The PDK used here is IHP SG13G2 with a modified .lib file: the timing, capacitance and power values were changed, while the .lef, .gds and wire RC files are unchanged. All results below are for the modified .lib, and differ from what the original PDK gives.

<file path="src/rtl/riego_multizona.sv">
// riego_multizona: multi-zone irrigation controller.
// One shared light sensor, one humidity sensor and one electrovalve per zone.
// Requests are latched per zone. Valves open one at a time, chosen by a
// round-robin pointer, and are followed by a mandatory all-closed gap.
module riego_multizona #(
    parameter int ZONES       = 4,
    parameter int OPEN_CYCLES = 750_000_000,
    parameter int CNT_W       = 31,
    parameter int GAP_CYCLES  = 50_000_000,
    parameter int DEB_CYCLES  = 500_000,
    parameter int DEB_W       = 20
) (
    input  logic             Clk,
    input  logic             reset,
    input  logic             SL,
    input  logic [ZONES-1:0] SH,
    input  logic [ZONES-1:0] manual,
    output logic [ZONES-1:0] EV,
    output logic [5:0]       message,
    output logic [ZONES:0]   LED,
    output logic             busy
);

    localparam int PTR_W = (ZONES > 1) ? $clog2(ZONES) : 1;
    localparam int NB    = ZONES + 1;

    typedef enum logic [1:0] {IDLE, OPEN, GAP} state_t;

    // Bit ZONES carries the light sensor; bits ZONES-1..0 carry the humidity sensors.
    logic [NB-1:0]    sync1;
    logic [NB-1:0]    sync2;
    logic [NB-1:0]    deb;
    logic [NB-1:0]    deb_update;
    logic [DEB_W-1:0] deb_cnt [NB];
    logic [ZONES-1:0] sh_fall;

    logic             sl_deb;
    logic [ZONES-1:0] sh_deb;

    state_t           state;
    logic [CNT_W-1:0] cnt;
    logic [PTR_W-1:0] rr_ptr;
    logic [ZONES-1:0] pending;

    logic             grant_found;
    logic [PTR_W-1:0] grant_idx;
    logic [PTR_W-1:0] next_ptr;
    logic [ZONES-1:0] grant_onehot;
    logic [PTR_W-1:0] scan_idx;
    logic [ZONES-1:0] req;

    assign sl_deb = deb[ZONES];
    assign sh_deb = deb[ZONES-1:0];
    assign LED    = {~sl_deb, ~EV};
    assign req    = (sh_deb & {ZONES{~sl_deb}}) | manual;

    // Two-flop synchronizer for the asynchronous sensor pins.
    always_ff @(posedge Clk or negedge reset) begin
        if (!reset) begin
            sync1 <= '0;
            sync2 <= '0;
        end else begin
            sync1 <= {SL, SH};
            sync2 <= sync1;
        end
    end

    // A debounced bit flips once the synchronized value has disagreed for DEB_CYCLES cycles in a row.
    always_comb begin
        deb_update = '0;
        for (int b = 0; b < NB; b++) begin
            deb_update[b] = (sync2[b] != deb[b]) && (deb_cnt[b] == DEB_W'(DEB_CYCLES - 1));
        end
    end

    // Debounce counters, debounced values and a one-cycle falling-edge flag per humidity sensor.
    always_ff @(posedge Clk or negedge reset) begin
        if (!reset) begin
            deb     <= '0;
            sh_fall <= '0;
            for (int b = 0; b < NB; b++) begin
                deb_cnt[b] <= '0;
            end
        end else begin
            sh_fall <= deb_update[ZONES-1:0] & deb[ZONES-1:0] & ~sync2[ZONES-1:0];
            for (int b = 0; b < NB; b++) begin
                if (deb_update[b]) begin
                    deb[b]     <= sync2[b];
                    deb_cnt[b] <= '0;
                end else if (sync2[b] != deb[b]) begin
                    deb_cnt[b] <= deb_cnt[b] + DEB_W'(1);
                end else begin
                    deb_cnt[b] <= '0;
                end
            end
        end
    end

    // Round-robin scan: first pending zone at or after rr_ptr, wrapping upward.
    always_comb begin
        grant_found  = 1'b0;
        grant_idx    = '0;
        grant_onehot = '0;
        scan_idx     = rr_ptr;
        for (int i = 0; i < ZONES; i++) begin
            if (!grant_found && pending[scan_idx]) begin
                grant_found = 1'b1;
                grant_idx   = scan_idx;
            end
            scan_idx = (scan_idx == PTR_W'(ZONES - 1)) ? '0 : scan_idx + PTR_W'(1);
        end
        if (grant_found) begin
            grant_onehot[grant_idx] = 1'b1;
        end
        next_ptr = (grant_idx == PTR_W'(ZONES - 1)) ? '0 : grant_idx + PTR_W'(1);
    end

    // Request latch: the open zone cannot re-request, and a grant clears its own bit.
    always_ff @(posedge Clk or negedge reset) begin
        if (!reset) begin
            pending <= '0;
        end else begin
            pending <= (pending | (req & ~EV)) & ~((state == IDLE) ? grant_onehot : '0);
        end
    end

    // Watering sequencer with registered valve, message and busy outputs.
    always_ff @(posedge Clk or negedge reset) begin
        if (!reset) begin
            state   <= IDLE;
            cnt     <= '0;
            rr_ptr  <= '0;
            EV      <= '0;
            message <= '0;
            busy    <= 1'b0;
        end else begin
            case (state)
                IDLE: begin
                    cnt <= '0;
                    if (grant_found) begin
                        state   <= OPEN;
                        EV      <= grant_onehot;
                        rr_ptr  <= next_ptr;
                        message <= 6'd16 | 6'(grant_idx);
                        busy    <= 1'b1;
                    end else begin
                        message <= {5'd0, sl_deb};
                        busy    <= 1'b0;
                    end
                end
                OPEN: begin
                    if (((sh_fall & EV) != '0) || (cnt == CNT_W'(OPEN_CYCLES - 1))) begin
                        state   <= GAP;
                        EV      <= '0;
                        cnt     <= '0;
                        message <= 6'd2;
                    end else begin
                        cnt <= cnt + CNT_W'(1);
                    end
                end
                GAP: begin
                    if (cnt == CNT_W'(GAP_CYCLES - 1)) begin
                        state   <= IDLE;
                        cnt     <= '0;
                        message <= {5'd0, sl_deb};
                        busy    <= 1'b0;
                    end else begin
                        cnt <= cnt + CNT_W'(1);
                    end
                end
                default: begin
                    state   <= IDLE;
                    cnt     <= '0;
                    EV      <= '0;
                    message <= '0;
                    busy    <= 1'b0;
                end
            endcase
        end
    end

endmodule
</file>
<file path="config.mk">
export PLATFORM = ihp-sg13g2
export DESIGN_NAME = riego_multizona
export DESIGN_NICKNAME = d
export VERILOG_FILES = /design/src/rtl/riego_multizona.sv
export SDC_FILE = /design/constraint.sdc
export NUM_CORES = 1
export LEC_CHECK = 0
export ABC_AREA = 1
export BUFFER_PORTS_ARGS = -buffer_cell sg13g2_buf_2
export CORE_AREA = 20 20 221 224
export DETAILED_ROUTE_END_ITERATION = 8
export DIE_AREA = 0 0 241 244
export GPL_TIMING_DRIVEN = 0
export HOLD_SLACK_MARGIN = 0.05
export LIB_FILES = /design/modified/sg13g2_stdcell_typ_1p20V_25C.lib
export RECOVER_POWER = 25
export SLEW_MARGIN = 20
export SYNTH_ARGS = -nofsm -noshare
export SYNTH_HDL_FRONTEND = slang
export SYNTH_SLANG_ARGS = --single-unit
</file>
<file path="constraint.sdc">
create_clock -name Clk -period 1.75 [get_ports Clk]
set_input_delay 0.0875 -clock Clk [delete_from_list [all_inputs] [get_ports Clk]]
set_output_delay 0.0875 -clock Clk [all_outputs]
set_load 0.02 [all_outputs]
</file>
<file path="ihp-sg13g2_excerpts/config.mk">
# Excerpt of ihp-sg13g2/config.mk
# A value set with ?= is a default, which the design's own settings replace.
export DONT_USE_CELLS += \
sg13g2_lgcp_1 \
sg13g2_sighold \
sg13g2_slgcp_1 \
sg13g2_dfrbp_2
export MIN_ROUTING_LAYER    ?= Metal2
export MAX_ROUTING_LAYER    ?= Metal5
</file>
<file path="ihp-sg13g2_excerpts/tech.lef">
# Excerpt of ihp-sg13g2/lef/sg13g2_tech.lef
LAYER Metal1
  TYPE ROUTING ;
  DIRECTION HORIZONTAL ;
  PITCH 0.42 ;
  WIDTH 0.16 ;
END Metal1
LAYER Metal2
  TYPE ROUTING ;
  DIRECTION VERTICAL ;
  PITCH 0.48 ;
  WIDTH 0.20 ;
END Metal2
LAYER Metal3
  TYPE ROUTING ;
  DIRECTION HORIZONTAL ;
  PITCH 0.42 ;
  WIDTH 0.20 ;
END Metal3
LAYER Metal4
  TYPE ROUTING ;
  DIRECTION VERTICAL ;
  PITCH 0.48 ;
  WIDTH 0.20 ;
END Metal4
LAYER Metal5
  TYPE ROUTING ;
  DIRECTION HORIZONTAL ;
  PITCH 0.42 ;
  WIDTH 0.20 ;
END Metal5
# Excerpt of ihp-sg13g2/lef/sg13g2_stdcell.lef
SITE CoreSite
  CLASS CORE ;
  SIZE 0.48 BY 3.78 ;
END CoreSite
</file>
<file path="ihp-sg13g2_excerpts/setRC.tcl">
# Excerpt of ihp-sg13g2/setRC.tcl
# kohm/um and pF/um, for estimates until the routed wires are extracted.
set_layer_rc -layer Metal2 -resistance 2.53519E-03 -capacitance 1.69121E-04
set_layer_rc -layer Metal3 -resistance 1.54329E-03 -capacitance 1.82832E-04
set_layer_rc -layer Metal4 -resistance 6.31424E-04 -capacitance 1.66454E-04
set_layer_rc -layer Metal5 -resistance 6.84051E-04 -capacitance 8.57431E-05
set_wire_rc -signal -resistance 2.07259E-03 -capacitance 1.73072E-04
set_wire_rc -clock -resistance 2.48603E-03 -capacitance 1.44812E-04
</file>
<file path="ihp-sg13g2_excerpts/modified/cells.lib">
/* modified .lib: these are not the original PDK's values */
/* An excerpt, not the whole library; the values are the modified ones that the flow read. Cells:
   for some kinds of gate, the type with the most total area after synthesis of the first run. It
   also covers part of the worst setup path after layout of the first run. Some of that path's arcs
   have their delay table, with only the index points near the path's slews and loads. Further
   tables are examples, with their first few index points only. Other cells, attributes and tables
   are omitted. */
/* /design/modified/sg13g2_stdcell_typ_1p20V_25C.lib (modified) */
library (sg13g2_stdcell_typ_1p20V_25C) {
  delay_model : table_lookup;
  capacitive_load_unit (1,pf);
  leakage_power_unit : "1pW";
  time_unit : "1ns";
  voltage_unit : "1V";
  input_threshold_pct_fall : 50;
  input_threshold_pct_rise : 50;
  nom_voltage : 1.2;
  output_threshold_pct_fall : 50;
  output_threshold_pct_rise : 50;
  slew_lower_threshold_pct_fall : 20;
  slew_lower_threshold_pct_rise : 20;
  slew_upper_threshold_pct_fall : 80;
  slew_upper_threshold_pct_rise : 80;
  power_lut_template (POWER_7x7ds1) {
    variable_1 : input_transition_time;
    variable_2 : total_output_net_capacitance;
  }
  lu_table_template (TIMING_DELAY_7x7ds1) {
    variable_1 : input_net_transition;
    variable_2 : total_output_net_capacitance;
  }
  power_lut_template (passive_POWER_7x1ds1) {
    variable_1 : input_transition_time;
  }
  cell (sg13g2_a21oi_1) {
    area : 9.072;
    cell_leakage_power : 111.043;
    pin (Y) {
      direction : "output";
      function : "!((A1*A2)+B1)";
      timing () {
        related_pin : "A1";
        timing_sense : negative_unate;
        timing_type : combinational;
        cell_rise (TIMING_DELAY_7x7ds1) {
          index_1 ("0.0186, 0.0966, 0.174");
          index_2 ("0.001, 0.0234");
          values ( \
            "0.0258006, 0.0982867", \
            "0.0399563, 0.116139", \
            "0.0477051, 0.131149" \
          );
        }
      }
    }
    pin (A1) {
      direction : "input";
      capacitance : 0.00379754;
      rise_capacitance : 0.00376226;
      fall_capacitance : 0.00383282;
    }
    pin (A2) {
      direction : "input";
      capacitance : 0.00384236;
      rise_capacitance : 0.00390073;
      fall_capacitance : 0.00378398;
    }
    pin (B1) {
      direction : "input";
      capacitance : 0.00362665;
      rise_capacitance : 0.00371549;
      fall_capacitance : 0.00353782;
    }
  }
  cell (sg13g2_and2_1) {
    area : 9.072;
    cell_leakage_power : 154.123;
    pin (X) {
      direction : "output";
      function : "(A*B)";
    }
    pin (A) {
      direction : "input";
      capacitance : 0.00251713;
      rise_capacitance : 0.00251893;
      fall_capacitance : 0.00251533;
    }
    pin (B) {
      direction : "input";
      capacitance : 0.00251076;
      rise_capacitance : 0.0025636;
      fall_capacitance : 0.00245791;
    }
  }
  cell (sg13g2_and3_2) {
    area : 12.7008;
    pin (X) {
      direction : "output";
      function : "(A*B*C)";
      timing () {
        related_pin : "A";
        timing_sense : positive_unate;
        timing_type : combinational;
        cell_rise (TIMING_DELAY_7x7ds1) {
          index_1 ("0.0186, 0.0966, 0.174");
          index_2 ("0.001, 0.0468");
          values ( \
            "0.0593913, 0.106339", \
            "0.0777436, 0.125044", \
            "0.092299, 0.140428" \
          );
        }
      }
    }
    pin (A) {
      direction : "input";
      capacitance : 0.00252892;
      rise_capacitance : 0.00252522;
      fall_capacitance : 0.00253261;
    }
    pin (B) {
      direction : "input";
      capacitance : 0.00249872;
      rise_capacitance : 0.00254512;
      fall_capacitance : 0.00245232;
    }
    pin (C) {
      direction : "input";
      capacitance : 0.00250256;
      rise_capacitance : 0.0025601;
      fall_capacitance : 0.00244502;
    }
  }
  cell (sg13g2_buf_1) {
    area : 7.2576;
    cell_leakage_power : 95.9758;
    pin (X) {
      direction : "output";
      function : "A";
      timing () {
        related_pin : "A";
        timing_sense : positive_unate;
        timing_type : combinational;
        cell_fall (TIMING_DELAY_7x7ds1) {
          index_1 ("0.0186, 0.0966, 0.174");
          index_2 ("0.001, 0.0234, 0.039, 0.0648");
          values ( \
            "0.0548062, 0.112207, 0.148485, 0.208175", \
            "0.0889006, 0.147821, 0.184168, 0.243906", \
            "0.109638, 0.170003, 0.206463, 0.26636" \
          );
        }
      }
    }
    pin (A) {
      direction : "input";
      capacitance : 0.00262553;
      rise_capacitance : 0.00265957;
      fall_capacitance : 0.0025915;
    }
  }
  cell (sg13g2_dfrbpq_1) {
    area : 48.9888;
    cell_leakage_power : 479.885;
    pin (Q) {
      direction : "output";
      function : "IQ";
      timing () {
        related_pin : "CLK";
        timing_sense : non_unate;
        timing_type : rising_edge;
        cell_rise (TIMING_DELAY_7x7ds1) {
          index_1 ("0.0186, 0.0966");
          index_2 ("0.001, 0.0234");
          values ( \
            "0.146933, 0.208263", \
            "0.18225, 0.24412" \
          );
        }
      }
    }
    pin (CLK) {
      direction : "input";
      capacitance : 0.00340671;
      rise_capacitance : 0.0036523;
      fall_capacitance : 0.00312018;
      internal_power () {
        rise_power (passive_POWER_7x1ds1) {
          index_1 ("0.0186, 0.0966, 0.174");
          values ( \
            "0.0151341, 0.0146049, 0.0146411" \
          );
        }
      }
    }
    pin (D) {
      direction : "input";
      capacitance : 0.00174613;
      rise_capacitance : 0.00173372;
      fall_capacitance : 0.00175856;
    }
    pin (RESET_B) {
      direction : "input";
      capacitance : 0.00625659;
      rise_capacitance : 0.00626881;
      fall_capacitance : 0.00624641;
    }
    ff (IQ,IQN) {
      clear : "RESET_B'";
      clocked_on : "CLK";
      next_state : "D";
    }
  }
  cell (sg13g2_inv_1) {
    area : 5.4432;
    cell_leakage_power : 73.7137;
    pin (Y) {
      direction : "output";
      function : "!(A)";
    }
    pin (A) {
      direction : "input";
      capacitance : 0.0029248;
      rise_capacitance : 0.00297758;
      fall_capacitance : 0.00287202;
    }
  }
  cell (sg13g2_inv_2) {
    area : 7.2576;
    pin (Y) {
      direction : "output";
      function : "!(A)";
      timing () {
        related_pin : "A";
        timing_sense : negative_unate;
        timing_type : combinational;
        cell_rise (TIMING_DELAY_7x7ds1) {
          index_1 ("0.0186, 0.0966, 0.174");
          index_2 ("0.001, 0.0468");
          values ( \
            "0.0101926, 0.0480522", \
            "0.0191882, 0.0722281", \
            "0.0235561, 0.0912598" \
          );
        }
      }
    }
    pin (A) {
      direction : "input";
      capacitance : 0.00578838;
      rise_capacitance : 0.00589193;
      fall_capacitance : 0.00568482;
    }
  }
  cell (sg13g2_mux2_1) {
    area : 18.144;
    cell_leakage_power : 283.29;
    pin (X) {
      direction : "output";
      function : "(!S*A0)+(S*A1)";
      timing () {
        related_pin : "A0";
        timing_sense : positive_unate;
        timing_type : combinational;
        cell_rise (TIMING_DELAY_7x7ds1) {
          index_1 ("0.0186, 0.0966, 0.174");
          index_2 ("0.001, 0.0234, 0.039");
          values ( \
            "0.068431, 0.1296, 0.168049", \
            "0.0991918, 0.160649, 0.199182", \
            "0.120124, 0.182355, 0.221012" \
          );
        }
      }
    }
    pin (A0) {
      direction : "input";
      capacitance : 0.00408741;
      rise_capacitance : 0.00414982;
      fall_capacitance : 0.00402498;
    }
    pin (A1) {
      direction : "input";
      capacitance : 0.00424038;
      rise_capacitance : 0.00430254;
      fall_capacitance : 0.00417821;
    }
    pin (S) {
      direction : "input";
      capacitance : 0.00742396;
      rise_capacitance : 0.00749199;
      fall_capacitance : 0.00735592;
    }
  }
  cell (sg13g2_nand2_1) {
    area : 7.2576;
    cell_leakage_power : 65.8089;
    pin (Y) {
      direction : "output";
      function : "!(A*B)";
    }
    pin (A) {
      direction : "input";
      capacitance : 0.00294365;
      rise_capacitance : 0.00298619;
      fall_capacitance : 0.0029011;
    }
    pin (B) {
      direction : "input";
      capacitance : 0.00303768;
      rise_capacitance : 0.00315795;
      fall_capacitance : 0.0029174;
    }
  }
  cell (sg13g2_nand4_1) {
    area : 10.8864;
    pin (Y) {
      direction : "output";
      function : "!(A*B*C*D)";
      timing () {
        related_pin : "A";
        timing_sense : negative_unate;
        timing_type : combinational;
        cell_fall (TIMING_DELAY_7x7ds1) {
          index_1 ("0.0186, 0.0966");
          index_2 ("0.001, 0.0234");
          values ( \
            "0.0388567, 0.160623", \
            "0.056633, 0.183261" \
          );
        }
      }
    }
    pin (A) {
      direction : "input";
      capacitance : 0.00292845;
      rise_capacitance : 0.00296052;
      fall_capacitance : 0.00289637;
    }
    pin (B) {
      direction : "input";
      capacitance : 0.00307055;
      rise_capacitance : 0.00316912;
      fall_capacitance : 0.00297196;
    }
    pin (C) {
      direction : "input";
      capacitance : 0.00308965;
      rise_capacitance : 0.00320119;
      fall_capacitance : 0.00297811;
    }
    pin (D) {
      direction : "input";
      capacitance : 0.00305933;
      rise_capacitance : 0.0031837;
      fall_capacitance : 0.00293497;
    }
  }
  cell (sg13g2_nor2_1) {
    area : 7.2576;
    cell_leakage_power : 83.7527;
    pin (Y) {
      direction : "output";
      function : "!(A+B)";
      internal_power () {
        related_pin : "B";
        rise_power (POWER_7x7ds1) {
          index_1 ("0.0186, 0.0966");
          index_2 ("0.001, 0.0234, 0.039");
          values ( \
            "0.00270526, 0.00321125, 0.00321429", \
            "0.00260423, 0.00290449, 0.00294751" \
          );
        }
      }
    }
    pin (A) {
      direction : "input";
      capacitance : 0.00443939;
      rise_capacitance : 0.00439778;
      fall_capacitance : 0.004481;
    }
    pin (B) {
      direction : "input";
      capacitance : 0.00426183;
      rise_capacitance : 0.00436944;
      fall_capacitance : 0.0041542;
    }
  }
  cell (sg13g2_nor3_1) {
    area : 9.072;
    pin (Y) {
      direction : "output";
      function : "!(A+B+C)";
      timing () {
        related_pin : "A";
        timing_sense : negative_unate;
        timing_type : combinational;
        cell_fall (TIMING_DELAY_7x7ds1) {
          index_1 ("0.0966, 0.174, 0.3294");
          index_2 ("0.001, 0.0234");
          values ( \
            "0.0454344, 0.0967682", \
            "0.0596608, 0.124574", \
            "0.0791891, 0.166853" \
          );
        }
      }
    }
    pin (A) {
      direction : "input";
      capacitance : 0.00439603;
      rise_capacitance : 0.00433639;
      fall_capacitance : 0.00445566;
    }
    pin (B) {
      direction : "input";
      capacitance : 0.0044125;
      rise_capacitance : 0.00439847;
      fall_capacitance : 0.00442654;
    }
    pin (C) {
      direction : "input";
      capacitance : 0.00423219;
      rise_capacitance : 0.00434522;
      fall_capacitance : 0.00411916;
    }
  }
  cell (sg13g2_o21ai_1) {
    area : 9.072;
    cell_leakage_power : 117.775;
    pin (Y) {
      direction : "output";
      function : "!((A1+A2)*B1)";
      timing () {
        related_pin : "A1";
        timing_sense : negative_unate;
        timing_type : combinational;
        cell_rise (TIMING_DELAY_7x7ds1) {
          index_1 ("0.0186, 0.0966");
          index_2 ("0.001, 0.0234");
          values ( \
            "0.0367628, 0.122995", \
            "0.0524416, 0.140818" \
          );
        }
      }
      internal_power () {
        related_pin : "B1";
        rise_power (POWER_7x7ds1) {
          index_1 ("0.0186, 0.0966");
          index_2 ("0.001, 0.0234, 0.039");
          values ( \
            "0.00160531, 0.00209212, 0.00208489", \
            "0.00145993, 0.00186839, 0.00190533" \
          );
        }
      }
    }
    pin (A1) {
      direction : "input";
      capacitance : 0.00485503;
      rise_capacitance : 0.00498842;
      fall_capacitance : 0.00472164;
    }
    pin (A2) {
      direction : "input";
      capacitance : 0.00481046;
      rise_capacitance : 0.00507966;
      fall_capacitance : 0.00454127;
    }
    pin (B1) {
      direction : "input";
      capacitance : 0.00462187;
      rise_capacitance : 0.00475145;
      fall_capacitance : 0.00449228;
    }
  }
  cell (sg13g2_or4_1) {
    area : 14.5152;
    cell_leakage_power : 74.4654;
    pin (X) {
      direction : "output";
      function : "(A+B+C+D)";
      timing () {
        related_pin : "A";
        timing_sense : positive_unate;
        timing_type : combinational;
        cell_rise (TIMING_DELAY_7x7ds1) {
          index_1 ("0.0186, 0.0966");
          index_2 ("0.001, 0.0234, 0.039");
          values ( \
            "0.0655235, 0.133075, 0.175935", \
            "0.107311, 0.174714, 0.217588" \
          );
        }
      }
    }
    pin (A) {
      direction : "input";
      capacitance : 0.00377826;
      rise_capacitance : 0.00379749;
      fall_capacitance : 0.00375903;
    }
    pin (B) {
      direction : "input";
      capacitance : 0.00364584;
      rise_capacitance : 0.00369709;
      fall_capacitance : 0.00359461;
    }
    pin (C) {
      direction : "input";
      capacitance : 0.00359801;
      rise_capacitance : 0.00367244;
      fall_capacitance : 0.00352359;
    }
    pin (D) {
      direction : "input";
      capacitance : 0.00347814;
      rise_capacitance : 0.00363039;
      fall_capacitance : 0.00332589;
    }
  }
  cell (sg13g2_tielo) {
    area : 7.2576;
    cell_leakage_power : 65.3682;
    pin (L_LO) {
      direction : "output";
      function : "0";
    }
  }
  cell (sg13g2_xor2_1) {
    area : 14.5152;
    cell_leakage_power : 157.094;
    pin (X) {
      direction : "output";
      function : "(A^B)";
      timing () {
        related_pin : "A";
        timing_sense : non_unate;
        timing_type : combinational;
        cell_rise (TIMING_DELAY_7x7ds1) {
          index_1 ("0.0186, 0.0966");
          index_2 ("0.001, 0.0234, 0.039");
          values ( \
            "0.0428701, 0.139187, 0.205154", \
            "0.0637579, 0.16335, 0.229532" \
          );
        }
      }
    }
    pin (A) {
      direction : "input";
      capacitance : 0.00626234;
      rise_capacitance : 0.00633688;
      fall_capacitance : 0.0061878;
    }
    pin (B) {
      direction : "input";
      capacitance : 0.00559781;
      rise_capacitance : 0.00568628;
      fall_capacitance : 0.00550935;
    }
  }
}
</file>
The following results are with the modified .lib, not the original.
### After elaboration in Yosys (flattened, before gate mapping)

Index checks and enable logic that the tools add are counted.

* flip-flop bits (word level): 169
* input port bits: 11
* output and inout port bits: 16
* word-level logic and storage cells: 142

* add/sub/neg operators: 10
* order comparisons: 6
* equality and inequality tests: 21
* multiplexer cells: 51
* bitwise operators: 14
* reductions and logical operators: 20

Operators with widths (number)
* 20-bit 2-to-1 mux: 10
* 20-bit by 1-bit adder with 20-bit output (second input constant): 5
* 20-bit by 19-bit equality test with 1-bit output (second input constant): 5
* 31-bit 2-to-1 mux: 2
* 31-bit one-hot mux with 2 select lines: 1
* 31-bit by 1-bit adder with 31-bit output (second input constant): 1
* 31-bit by 26-bit equality test with 1-bit output (second input constant): 1
* 31-bit by 30-bit equality test with 1-bit output (second input constant): 1
* 4-bit AND: 6
* 2-bit 2-to-1 mux: 11
* 6-bit one-hot mux with 3 select lines: 1
* 4-bit 2-to-1 mux: 4
* 2-bit by 3-bit < comparator with 1-bit output (second input constant): 5
* 6-bit 2-to-1 mux: 2
* 4-bit NOT: 3
* 4-bit one-hot mux with 3 select lines: 1
* 1-bit 2-to-1 mux: 11
* 2-bit equality test (second input constant): 5
* 1-bit logical AND: 9
* 2-bit by 1-bit adder with 2-bit output (second input constant): 4
* 1-bit binary-select mux with 2-bit select: 4
* 4-bit bitwise OR: 2
* 2-bit inequality test (second input constant): 3
* 2-bit one-hot mux with 3 select lines: 1
* 13 further kinds: 24

### Depth between registers and ports, before layout

Gate-level depths: netlist of the first run.

* depth after elaboration: 20
* depth in mapped cells: 24

### Least setup slack after synthesis of the first run

Ideal clock, no wire load.

* path type: reg-to-reg
* start: reg cnt[0]
* end: reg cnt[29]
* library setup time: 106 ps
* arrival time: 1176 ps
* required time: 1644 ps
* path slack: 468 ps
* stages on the path, launching flop included: 18
* cells stage by stage: dfrbpq_1 -> and3_2 -> buf_8 -> nand4_1 -> inv_2 -> nand4_1 -> inv_2 -> nand4_1 -> inv_2 -> nand4_1 -> inv_2 -> nand4_1 -> inv_2 -> nand4_1 -> inv_2 -> nand2_1 -> a21oi_1 -> and2_1

* longest elaborated chain between the ends: 4
* elaborated cells on any way between the ends: 7

Ends and longest elaborated chain
* start: declaration: RTL line 41 `logic [CNT_W-1:0] cnt;`
* start signal: assignment: RTL line 158 `cnt <= cnt + CNT_W'(1);`
* start signal: assignment: RTL line 168 `cnt <= cnt + CNT_W'(1);`
* branches (longest 3 deep; another with 31-bit by 1-bit adder with 31-bit output)
* 31-bit one-hot mux with 2 select lines (*): RTL line 137 `case (state)`

Mark *: on every way between the ends.
A chain may end at the register's enable or synchronous reset.

### Final worst setup path of the first run

* start: reg cnt[0]
* end: reg cnt[22]

The elaborated chain is that of the path after synthesis.

### The excerpt's cells in the synthesized netlist of the first run

Cells by type
* dfrbpq_1: number 166, total area 8132.1 um^2
* nor2_1: number 133, total area 965.3 um^2
* o21ai_1: number 69, total area 626.0 um^2
* inv_1: number 103, total area 560.6 um^2
* nor3_1: number 59, total area 535.2 um^2
* nand2_1: number 73, total area 529.8 um^2
* a21oi_1: number 29, total area 263.1 um^2
* and2_1: number 25, total area 226.8 um^2
* nand4_1: number 20, total area 217.7 um^2
* inv_2: number 21, total area 152.4 um^2
* xor2_1: number 7, total area 101.6 um^2
* buf_1: number 11, total area 79.8 um^2
* mux2_1: number 4, total area 72.6 um^2
* or4_1: number 2, total area 29.0 um^2
* and3_2: number 1, total area 12.7 um^2
* tielo: number 1, total area 7.3 um^2
* types not in the excerpt (15): number 123, total area 1351.7 um^2
* all cells: number 847, total area 13863.8 um^2

### Cell delays on the worst setup path of the routed design of the first run

Loads are pin plus wire capacitance. Wire resistance can move a delay away from a plain table lookup.

* path type: reg-to-reg
* launch clock arrival: 0.4103 ns

Arcs
* dfrbpq_1: timing arc CLK to Q, edge in and out rise to rise, input wire delay 0.0000 ns, input slew 0.0282 ns, fanout 4, load capacitance 0.0186 pF, cell delay 0.1994 ns
* and3_2: timing arc A to X, edge in and out rise to rise, input wire delay 0.0001 ns, input slew 0.0780 ns, fanout 1, load capacitance 0.0135 pF, cell delay 0.0862 ns
* buf_8: timing arc A to X, edge in and out rise to rise, input wire delay 0.0002 ns, input slew 0.0280 ns, fanout 4, load capacitance 0.0186 pF, cell delay 0.0700 ns
* nand4_1: timing arc A to Y, edge in and out rise to fall, input wire delay 0.0001 ns, input slew 0.0238 ns, fanout 1, load capacitance 0.0071 pF, cell delay 0.0730 ns
* inv_2: timing arc A to Y, edge in and out fall to rise, input wire delay 0.0001 ns, input slew 0.0775 ns, fanout 4, load capacitance 0.0191 pF, cell delay 0.0364 ns
* nand2_1: timing arc A to Y, edge in and out rise to fall, input wire delay 0.0002 ns, input slew 0.0311 ns, fanout 3, load capacitance 0.0112 pF, cell delay 0.0530 ns
* inv_1: timing arc A to Y, edge in and out fall to rise, input wire delay 0.0001 ns, input slew 0.0518 ns, fanout 2, load capacitance 0.0094 pF, cell delay 0.0323 ns
* nand2_1: timing arc A to Y, edge in and out rise to fall, input wire delay 0.0000 ns, input slew 0.0288 ns, fanout 3, load capacitance 0.0192 pF, cell delay 0.0755 ns
* o21ai_1: timing arc A1 to Y, edge in and out fall to rise, input wire delay 0.0003 ns, input slew 0.0801 ns, fanout 3, load capacitance 0.0141 pF, cell delay 0.1006 ns
* nand2_1: timing arc B to Y, edge in and out rise to fall, input wire delay 0.0001 ns, input slew 0.0941 ns, fanout 1, load capacitance 0.0030 pF, cell delay 0.0464 ns
* buf_1: timing arc A to X, edge in and out fall to fall, input wire delay 0.0000 ns, input slew 0.0288 ns, fanout 3, load capacitance 0.0190 pF, cell delay 0.1054 ns
* buf_1: timing arc A to X, edge in and out fall to fall, input wire delay 0.0001 ns, input slew 0.0696 ns, fanout 8, load capacitance 0.0523 pF, cell delay 0.2021 ns
* inv_1: timing arc A to Y, edge in and out fall to rise, input wire delay 0.0011 ns, input slew 0.1728 ns, fanout 2, load capacitance 0.0158 pF, cell delay 0.0700 ns
* buf_1: timing arc A to X, edge in and out rise to rise, input wire delay 0.0000 ns, input slew 0.0582 ns, fanout 8, load capacitance 0.0498 pF, cell delay 0.2142 ns
* nor3_1: timing arc A to Y, edge in and out rise to fall, input wire delay 0.0006 ns, input slew 0.2158 ns, fanout 1, load capacitance 0.0050 pF, cell delay 0.0774 ns

* arrival time: 1.8551 ns
* required time: 2.0435 ns
* path slack: 0.1884 ns

The following results are with the modified .lib, not the original.
==> metrics.yaml, run 1 <==
status:
  status: "finished, violations left"
  violations: "fanout limit"
grt:
  grt_pass1_wl_mm: 35.3
  use_metal2: 0.129
  grt_overflow: 0
  top_usage_layer: "Metal2"
  grt_use_metal4: 0
  grt_usage: 0.0505
  metal3_usage: 0.0789
  antenna_found_initial: 0
  grt_max_degree: 17
  grt_pass1_vias: 6017
logic_synthesis:
  synth_top_area_cell: "dfrbpq_1"
  ys_seq_area_frac: 0.587
  syn_area_sq_um: 13900
  synth_top_area_frac: 0.587
  synth_area_leaders: "dfrbpq_1 59%, nor2_1 7.0%, o21ai_1 4.5%, inv_1 4.0%, nor3_1 3.9%"
  synthCells: 847
  synth.distinct_cells: 31
  ys_ff_latch: 166
  yosysWarnings: 1
  synth_area_per_cell_sq_um: 16.4
  ys.flop_type: "dfrbpq_1"
power:
  ir_drop_mv: 21.3
  p_leak_nw: 1770
  powerDensity_nw_per_um2: 887
clock_tree:
  cts_sinks: 166
  clock_latency_ps: 410
  post_cts_resized: 0
  clk_path_buf_depth: 3
  cts_max_level: 5
  hold_buffers: 9
  cts_tree: "done"
  cts_root_buf: "buf_8"
  postCtsSetupBuffers: 0
  cts_buffers: 49
  path_clk_slew_ps: 30
sta:
  fin_crit_sh: 0.892
  max_slew_margin: 0.882
  finClkSkew_ps: 8.16
  period_needed_ps: 1560
  rsz0062_at_grt: "false"
  worst_slew_pin_slew_ps: 296
  finalWorstSetupSlack_ps: 188
  setup_violations: 0
  hold_ws_ps: 158
  clock.fmax_mhz: 640
  report.final.slew_viol_count: 0
  drv_fanout: 1
  hold_violations: 0
routing:
  drtIter0Drc: 213
  wl_mm: 21.4
  first_pass_iters: 4
  ant_nets: 0
  drc: 0
  via_per_inst: 5.88
  wire_per_inst_um: 22.0
  via_count: 5725
placed_design:
  detailedPlace.worstSlack_ps: 204
  port_buffers: 23
  place_congestion: 0.467
  dp.cells: 910
  dp_hpwl_mm: 15.9
finish:
  syn_to_final_growth_pct: 15.9
  final_cell_mix: "166 x dfrbpq_1, 133 x nor2_1, 103 x inv_1, 73 x nand2_1, 69 x o21ai_1"
  antenna_cells: 0
  stdcell_count: 974
  drive_above_1_share: 0.155
  final_common_cell: "dfrbpq_1"
  fillCellCount: 2445
  finalNetCount: 981
critical_path:
  rrSetupSlack_ps: 190
  worst-path-max-fanout: 8
  worst_ep_arrival_time_ps: 1860
  worstSetupStartpointType: "flip-flop"
  required_ps: 2040
  crit_path_end_kind: "flip-flop"
  path_class: "reg -> reg"
floorplan:
  ios: 27
  std_cell_rows: 53
  die_y_um: 244
  core_area_sq_um: 40200
  start_util: 0.345
  tap_cells: 0
  dieArea_sq_um: 58800
  die_w_um: 241
min_path:
  hold_class: "in -> reg"
flow_run:
  maxCapViolCount: 0
## cells by family (layout without fill, tap and decap cells)
logic type / after synthesis / in the layout / share of synthesized area
AOI/OAI and AO/OA: 110 / 110 / 0.0751
xor gates and xnor gates: 8 / 8 / 0.00838
buffers and inverters: 136 / 261 / 0.0589
muxes: 4 / 4 / 0.00523
other: 1 / 3 / 0.000523
and+or+nand+nor: 422 / 422 / 0.265
DFF: 166 / 166 / 0.587
## final cells by class
type,count,area (sq um),share of cell area
Multi-Input combinational cell,544,4910,0.305
Buffer,12,103,0.00644
Inverter,124,713,0.0444
Clock buffer,55,1560,0.0970
Timing Repair Buffer,70,630,0.0392
Tie cell,3,21.8,0.00136
Sequential cell,166,8130,0.506
## sequential cells by signal, indices dropped and copies added (netlist names)
register  count
EV            4
busy          1
cnt          31
deb           5
deb_cnt     100
message       3
pending       4
rr_ptr        2
sh_fall       4
state         2
sync1         5
sync2         5
## routing by layer
metal	wire length, um	vias to the layer above
Metal3	9190	47
Metal4	260	0
Metal5	0	-
Metal1	-	3139
Metal2	12000	2539
## worst max-delay path, cell delays in order (launching register included)
cell and delay (ps):
dfrbpq_1 200, and3_2 90, buf_8 70, nand4_1 70
inv_2 40, nand2_1 50, inv_1 30, nand2_1 80
o21ai_1 100, nand2_1 50, buf_1 110, buf_1 200
inv_1 70, buf_1 210, nor3_1 80
## worst paths after layout
path | to | startpoint | cells after the start
max | cnt[22] | cnt[0] | 14
min in group asynchronous | deb_cnt[9] | reset | 3
min | sync1[3] | SH[3] | 2
max reg2reg | cnt[22] | cnt[0] | 14
max in group asynchronous | deb_cnt[15] | reset | 5
min reg2reg | sync2[0] | sync1[0] | 0
## cell usage after synthesis (4+ instances only)
| master | n |
|---|---|
| dfrbpq_1 | 166 |
| nor2_1 | 133 |
| inv_1 | 103 |
| nand2_1 | 73 |
| o21ai_1 | 69 |
| nor3_1 | 59 |
| a21oi_1 | 29 |
| and2_1 | 25 |
| nand2_2 | 25 |
| inv_2 | 21 |
| nand4_1 | 20 |
| nor4_1 | 19 |
| nor2b_2 | 17 |
| nand3_1 | 14 |
| nand2b_1 | 12 |
| buf_1 | 11 |
| a21o_1 | 10 |
| nor2_2 | 9 |
| nor2b_1 | 8 |
| xor2_1 | 7 |
| mux2_1 | 4 |
## power breakdown
part | switching, mW | internal, mW
registers | 0.0892 | 7.39
clock network | 1.40 | 4.15
logic | 0.795 | 0.416
total | 2.29 | 12.0
## per-stage QoR
stage               instance area, sq um  TNS, ps  utilization  power, mW
floorplan                          13900        0            -       8.30
global placement                   14100  -171930        0.350       8.70
detailed placement                 14400        0        0.357       8.74
CTS                                16100        0        0.400       14.3
global route                       16100        0        0.400       14.6
finish                             16100        0        0.400       14.2
Power figures use the tool's default switching activity.
==> run 2, diff against run 1 <==
Settings changed: RECOVER_POWER 25 to default, SETUP_SLACK_MARGIN from default to 0.1.
The following results are with the modified .lib, not the original.
==> run 2 against run 1 <==
  * Die area did not move
  * Highest routed layer unchanged
  * Largest cell class unchanged
  * Sequential share of layout area down 0.057 points
  * Non-clock buffer count increased by 2
  * Clock power barely moved
  * Power barely moved
  * Register-to-register slack improved by 80 ps
  * Critical path depth decreased by 1
  * Clock skew up 2.6 ps
  * Utilization about the same
  * Hold slack lost 1.9 ps
  * Final area is 0.11% higher
  * Largest power group unchanged
  * Wire length barely moved
  * The run still ends with fanout limit unresolved
==> metrics.yaml, run 2 (synthesis results as in run 1) <==
power:
  ir_drop_mv: 21.3
  powerDensity_nw_per_um2: 886
  p_total_mw: 14.3
  p_leak_nw: 1770
critical_path:
  rrSetupSlack_ps: 260
  worstSetupStartpointType: "flip-flop"
  worst_ep_arrival_time_ps: 1780
  required_ps: 2050
  worst-path-max-fanout: 8
  crit_start: "cnt[0]"
  path_class: "reg -> reg"
  reg2reg_from: "cnt[0]"
  r2r-end: "cnt[8]"
  crit_path_end: "cnt[8]"
  crit_path_end_kind: "flip-flop"
  reg2reg_depth: 13
sta:
  drv_fanout: 1
  period_needed_ps: 1490
  finClkSkew_ps: 10.8
  fin_crit_sh: 0.849
  rsz0062_at_grt: "false"
  clock.fmax_mhz: 673
  max_slew_margin: 0.883
  worst_slew_pin_slew_ps: 293
  final.setup.tns_ps: 0
  report.final.slew_viol_count: 0
  setup_violations: 0
  finalWorstSetupSlack_ps: 264
  hold_violations: 0
grt:
  grt_pass1_wl_mm: 35.3
  grt_overflow: 0
  antenna_found_initial: 0
  grt_pass1_vias: 6017
  grt_max_degree: 17
  grt_usage: 0.0505
routing:
  drc: 0
  first_pass_iters: 4
  wl_mm: 21.5
  wl_metal2_mm: 12.0
  dr_wl_metal4_um: 237
  via_per_inst: 5.88
  ant_nets: 0
  via_count: 5738
  drtIter0Drc: 202
  wire_per_inst_um: 22.0
  wl_metal3_mm: 9.20
clock_tree:
  cts_buffers: 49
  cts_max_level: 5
  path_clk_slew_ps: 30
  clk_path_buf_depth: 3
  clock_latency_ps: 410
  cts_tree: "done"
  cts_sinks: 166
  cts_root_buf: "buf_8"
flow_run:
  maxCapViolCount: 0
min_path:
  worstHoldPathCells: 2
  hold_class: "in -> reg"
finish:
  largest_register_ffs: 100
  drive_above_1_share: 0.157
  antenna_cells: 0
  final_common_cell: "dfrbpq_1"
  syn_to_final_growth_pct: 16.0
  multi_input_area_sq_um: 4910
  stdcell_area_sq_um: 16100
  top_regs: "deb_cnt: 100 flops, cnt: 31 flops"
  fillCellCount: 2445
  finalNetCount: 983
  regMostFlops: "deb_cnt"
  final_cell_mix: "166 x dfrbpq_1, 133 x nor2_1, 103 x inv_1, 73 x nand2_1, 69 x o21ai_1"
  seq_area_sq_um: 8130
status:
  status: "finished, violations left"
  violations: "fanout limit"
placed_design:
  place_congestion: 0.467
  port_buffers: 23
  place_area_sq_um: 14400
  detailedPlace.worstSlack_ps: 204
  dp_hpwl_mm: 15.9
floorplan:
  dieArea_sq_um: 58800
  tap_cells: 0
  die_w_um: 241
  die_y_um: 244
  ios: 27
  core_area_sq_um: 40200
  start_util: 0.345
  std_cell_rows: 53
-- run 2: cell types whose count changed in the layout (fill, tap and decap cells not counted) --
| cell | delta |
|---|---|
| buf_2 | +2 |
-- run 2: layout make-up --
class | count | share of cell area
Inverter | 124 | 0.0443
Buffer | 12 | 0.00643
Sequential cell | 166 | 0.506
Tie cell | 3 | 0.00135
Multi-Input combinational cell | 544 | 0.305
Timing Repair Buffer | 72 | 0.0403
Clock buffer | 55 | 0.0969
-- run 2: stage by stage --
| step | util | cells | hold slack (ps) |
|---|---|---|---|
| 2_1_floorplan | - | 849 | 118 |
| 3_3_place_gp | 0.350 | 872 | 175 |
| 3_5_place_dp | 0.357 | 910 | 176 |
| 4_1_cts | 0.400 | 974 | 124 |
| 5_1_grt | 0.400 | 976 | 119 |
| 6_report | 0.400 | 976 | 156 |
-- run 2: worst min-delay path by stage --
stage	from	slack [ps]	end
final	SH[3]	160	sync1[3]
after global routing	SH[0]	120	sync1[0]
after CTS	SH[0]	120	sync1[0]
after detailed placement	sync1[0]	180	sync2[0]
after global placement	sync1[0]	180	sync2[0]
after floorplan	SH[0]	120	sync1[0]
-- run 2: metal layers --
layer,share of wire,GRT usage,up-vias
Metal5,0,0,-
Metal3,0.43,0.0789,50
Metal4,0.011,0,0
Metal2,0.56,0.129,2547
Metal1,-,-,3141
-- run 2: power breakdown --
part	total [mW]	internal, mW	switching [mW]
clock	5.56	4.15	1.41
sequential	7.48	7.39	0.0879
combinational	1.22	0.421	0.796
-- run 2: critical path, stage by stage (launching register included) --
cell and delay [ps]:
dfrbpq_1 200, and3_2 90, buf_8 70, nand4_1 70, inv_2 40, nand2_1 50
inv_1 30, nand2_1 80, o21ai_1 100, nand2_1 160, inv_2 60, buf_1 130
buf_1 230, nor3_1 60
-- run 2: repair_timing --
item | in CTS | in global routing
setup buffers | 0 | 2
hold buffers | 9 | 0
endpoints found under the hold margin | 9 | 0
endpoints found under the setup margin | 0 | 10
gates resized for setup | 0 | 1
==> run 3, diff against run 2 <==
Settings changed: ABC_AREA 1 to 0, CORE_AREA 20 20 221 224 to 20 20 227 230, DIE_AREA 0 0 241 244 to 0 0 247 250.
Clock period 1.75 ns to 1.4 ns, I/O delays scaled along.
The following results are with the modified .lib, not the original.
==> run 3 against run 2 <==
  * The run still ends with fanout limit unresolved
  * Combinational power decreased by 80%
  * Largest power group unchanged
  * Maximum frequency increased by 21%
  * Hold slack got worse by 23 ps
==> metrics.yaml, run 3 <==
grt:
  grt_pass1_wl_mm: 36.8
  grt_max_degree: 17
  antenna_found_initial: 0
  grt_pass1_vias: 6128
  grt_usage: 0.0493
  grt_overflow: 0
routing:
  wl_mm: 22.4
  ant_nets: 0
  wire_per_inst_um: 22.9
  via_count: 5835
  drc: 0
  via_per_inst: 5.97
  first_pass_iters: 4
  drtIter0Drc: 260
logic_synthesis:
  synth.distinct_cells: 32
  synth_area_per_cell_sq_um: 17.9
  synth_top_area_frac: 0.551
  synthMuxAreaShare: 0.00615
  synthXorXnorAreaFrac: 0.124
  yosysWarnings: 1
  synth_area_leaders: "dfrbpq_1 55%, nor2_1 7.4%, xor2_1 7.3%, xnor2_1 5.1%, nand4_1 3.0%"
  ys_seq_area_frac: 0.551
  synth_comb_area_leader: "simple AND/OR/NAND/NOR gates"
  synth_compound_area_frac: 0.0285
  ys.flop_type: "dfrbpq_1"
  yosysMostFrequentCell: "dfrbpq_1"
  yosys-top-cells-count: "166 x dfrbpq_1, 150 x nor2_1, 74 x xor2_1"
  synthSimpleGateAreaFrac: 0.243
  synthCells: 822
  synth_top_area_cell: "dfrbpq_1"
  ys_ff_latch: 166
  syn_area_sq_um: 14700
power:
  ir_drop_mv: 13.4
  p_leak_nw: 1820
  powerDensity_nw_per_um2: 927
critical_path:
  worst-path-max-fanout: 8
  max_stage_delay_ps: 220
  path_class: "reg -> reg"
  worst_ep_arrival_time_ps: 1530
  cp_num_buf_inv: 5
  slowest_stage: "or4_1"
  reg2reg_depth: 10
  cp.depth: 10
  crit_top_cell: "buf_8"
  required_ps: 1700
  critical-path-top-delay-family: "simple AND/OR/NAND/NOR gates"
  cp_cell_sequence: "or4_1, nor4_2, nand4_1, buf_2, a21oi_2, buf_8, buf_8, buf_8, buf_16, nor2_1"
  crit_path_end_kind: "flip-flop"
  worstSetupStartpointType: "flip-flop"
finish:
  fillCellCount: 2532
  stdcell_area_sq_um: 17300
  drive_above_1_share: 0.122
  post-route-util: 0.410
  regMostFlops: "deb_cnt"
  final_common_cell: "dfrbpq_1"
  finalNetCount: 985
  top_regs: "deb_cnt: 100 flops, cnt: 31 flops"
  syn_to_final_growth_pct: 17.1
  antenna_cells: 0
  largest_register_ffs: 100
  final_cell_mix: "161 x dfrbpq_1, 150 x nor2_1, 92 x buf_1, 74 x xor2_1, 52 x xnor2_1"
placed_design:
  place_area_sq_um: 15300
  place_congestion: 0.466
  port_buffers: 23
  dp_hpwl_mm: 16.0
  detailedPlace.worstSlack_ps: -299
sta:
  finClkSkew_ps: 18.1
  clock.fmax_mhz: 814
  drv_fanout: 1
  period_needed_ps: 1230
  final.setup.tns_ps: 0
  worst_slew_pin_slew_ps: 304
  fin_crit_sh: 0.878
  hold_violations: 0
  rsz0062_at_grt: "true"
  finalWorstSetupSlack_ps: 171
  report.final.slew_viol_count: 0
  max_slew_margin: 0.879
  setup_violations: 0
  hold_ws_ps: 133
clock_tree:
  cts_root_buf: "buf_8"
  cts_tree: "done"
  clock_latency_ps: 420
  clk_path_buf_depth: 3
  cts_sinks: 166
  cts_max_level: 5
  path_clk_slew_ps: 30
  cts_buffers: 49
floorplan:
  std_cell_rows: 54
  die_y_um: 250
  die_w_um: 247
  ios: 27
  start_util: 0.350
  core_area_sq_um: 42100
  dieArea_sq_um: 61800
  tap_cells: 0
min_path:
  worstHoldPathCells: 2
  hold_class: "in -> reg"
status:
  status: "finished, violations left"
  violations: "fanout limit"
flow_run:
  maxCapViolCount: 0
==> run 3: cell count changes after synthesis, moves of 30 or more <==
cell,before,now
xor2_1,7,74
nor3_1,59,15
o21ai_1,69,19
inv_1,103,33
xnor2_1,1,52
nand3_1,14,48
nand2_1,73,43
==> run 3: worst paths after layout <==
path | from | to | slack, ps
hold reg to reg | sync1[0] | sync2[0] | 180
setup / recovery | cnt[7] | cnt[10] | 170
setup reg to reg | cnt[7] | cnt[10] | 170
min in group asynchronous | reset | rr_ptr[1] | 290
max in group asynchronous | reset | EV[3] | 510
hold / removal | SH[2] | sync1[2] | 130
==> run 3: final cells by class <==
class,instances,area [sq um],area share
tie,3,21.8,0.00126
sequential,166,8140,0.471
inverter,33,180,0.0104
clock buffer,55,1560,0.0902
buffer,52,506,0.0293
multi-input combinational,570,5950,0.344
timing repair buffer,99,916,0.0531
==> run 3: timing repair <==
| item | 4_1_cts | 5_1_grt |
|---|---|---|
| hold buffers | 9 | 0 |
| pin swaps | 3 | 4 |
| setup buffers | 4 | 16 |
| gates cloned | 0 | 0 |
| hold endpoints to repair | 9 | 0 |
| gates resized for setup | 9 | 11 |
| setup endpoints to repair | 33 | 25 |
==> run 3: cell families after synthesis <==
logic type / Yosys count
flip-flops: 166
AND/OR/NAND/NOR: 396
XOR/XNOR: 126
other: 1
buffers and inverters: 85
AO/OA/AOI/OAI: 43
multiplexers: 5
==> run 3: report_power, final <==
group	internal [mW]	switching [mW]	total (mW)
combinational	0.102	0.147	0.249
clock	5.19	1.76	6.95
sequential	8.79	0.0270	8.82
==> run 3: through the flow <==
stage	cells	power, mW
floorplan	824	8.99
global placement	847	9.14
detailed placement	894	9.12
CTS	962	16.1
global route	978	16.3
finish	978	16.0
==> run 3: per-layer routing <==
layer / vias up / wire length [um] / global-route usage
Metal1: 3173 / - / -
Metal2: 2628 / 12700 / 0.125
Metal3: 34 / 9520 / 0.0779
Metal4: 0 / 174 / 0
Metal5: - / 0 / 0
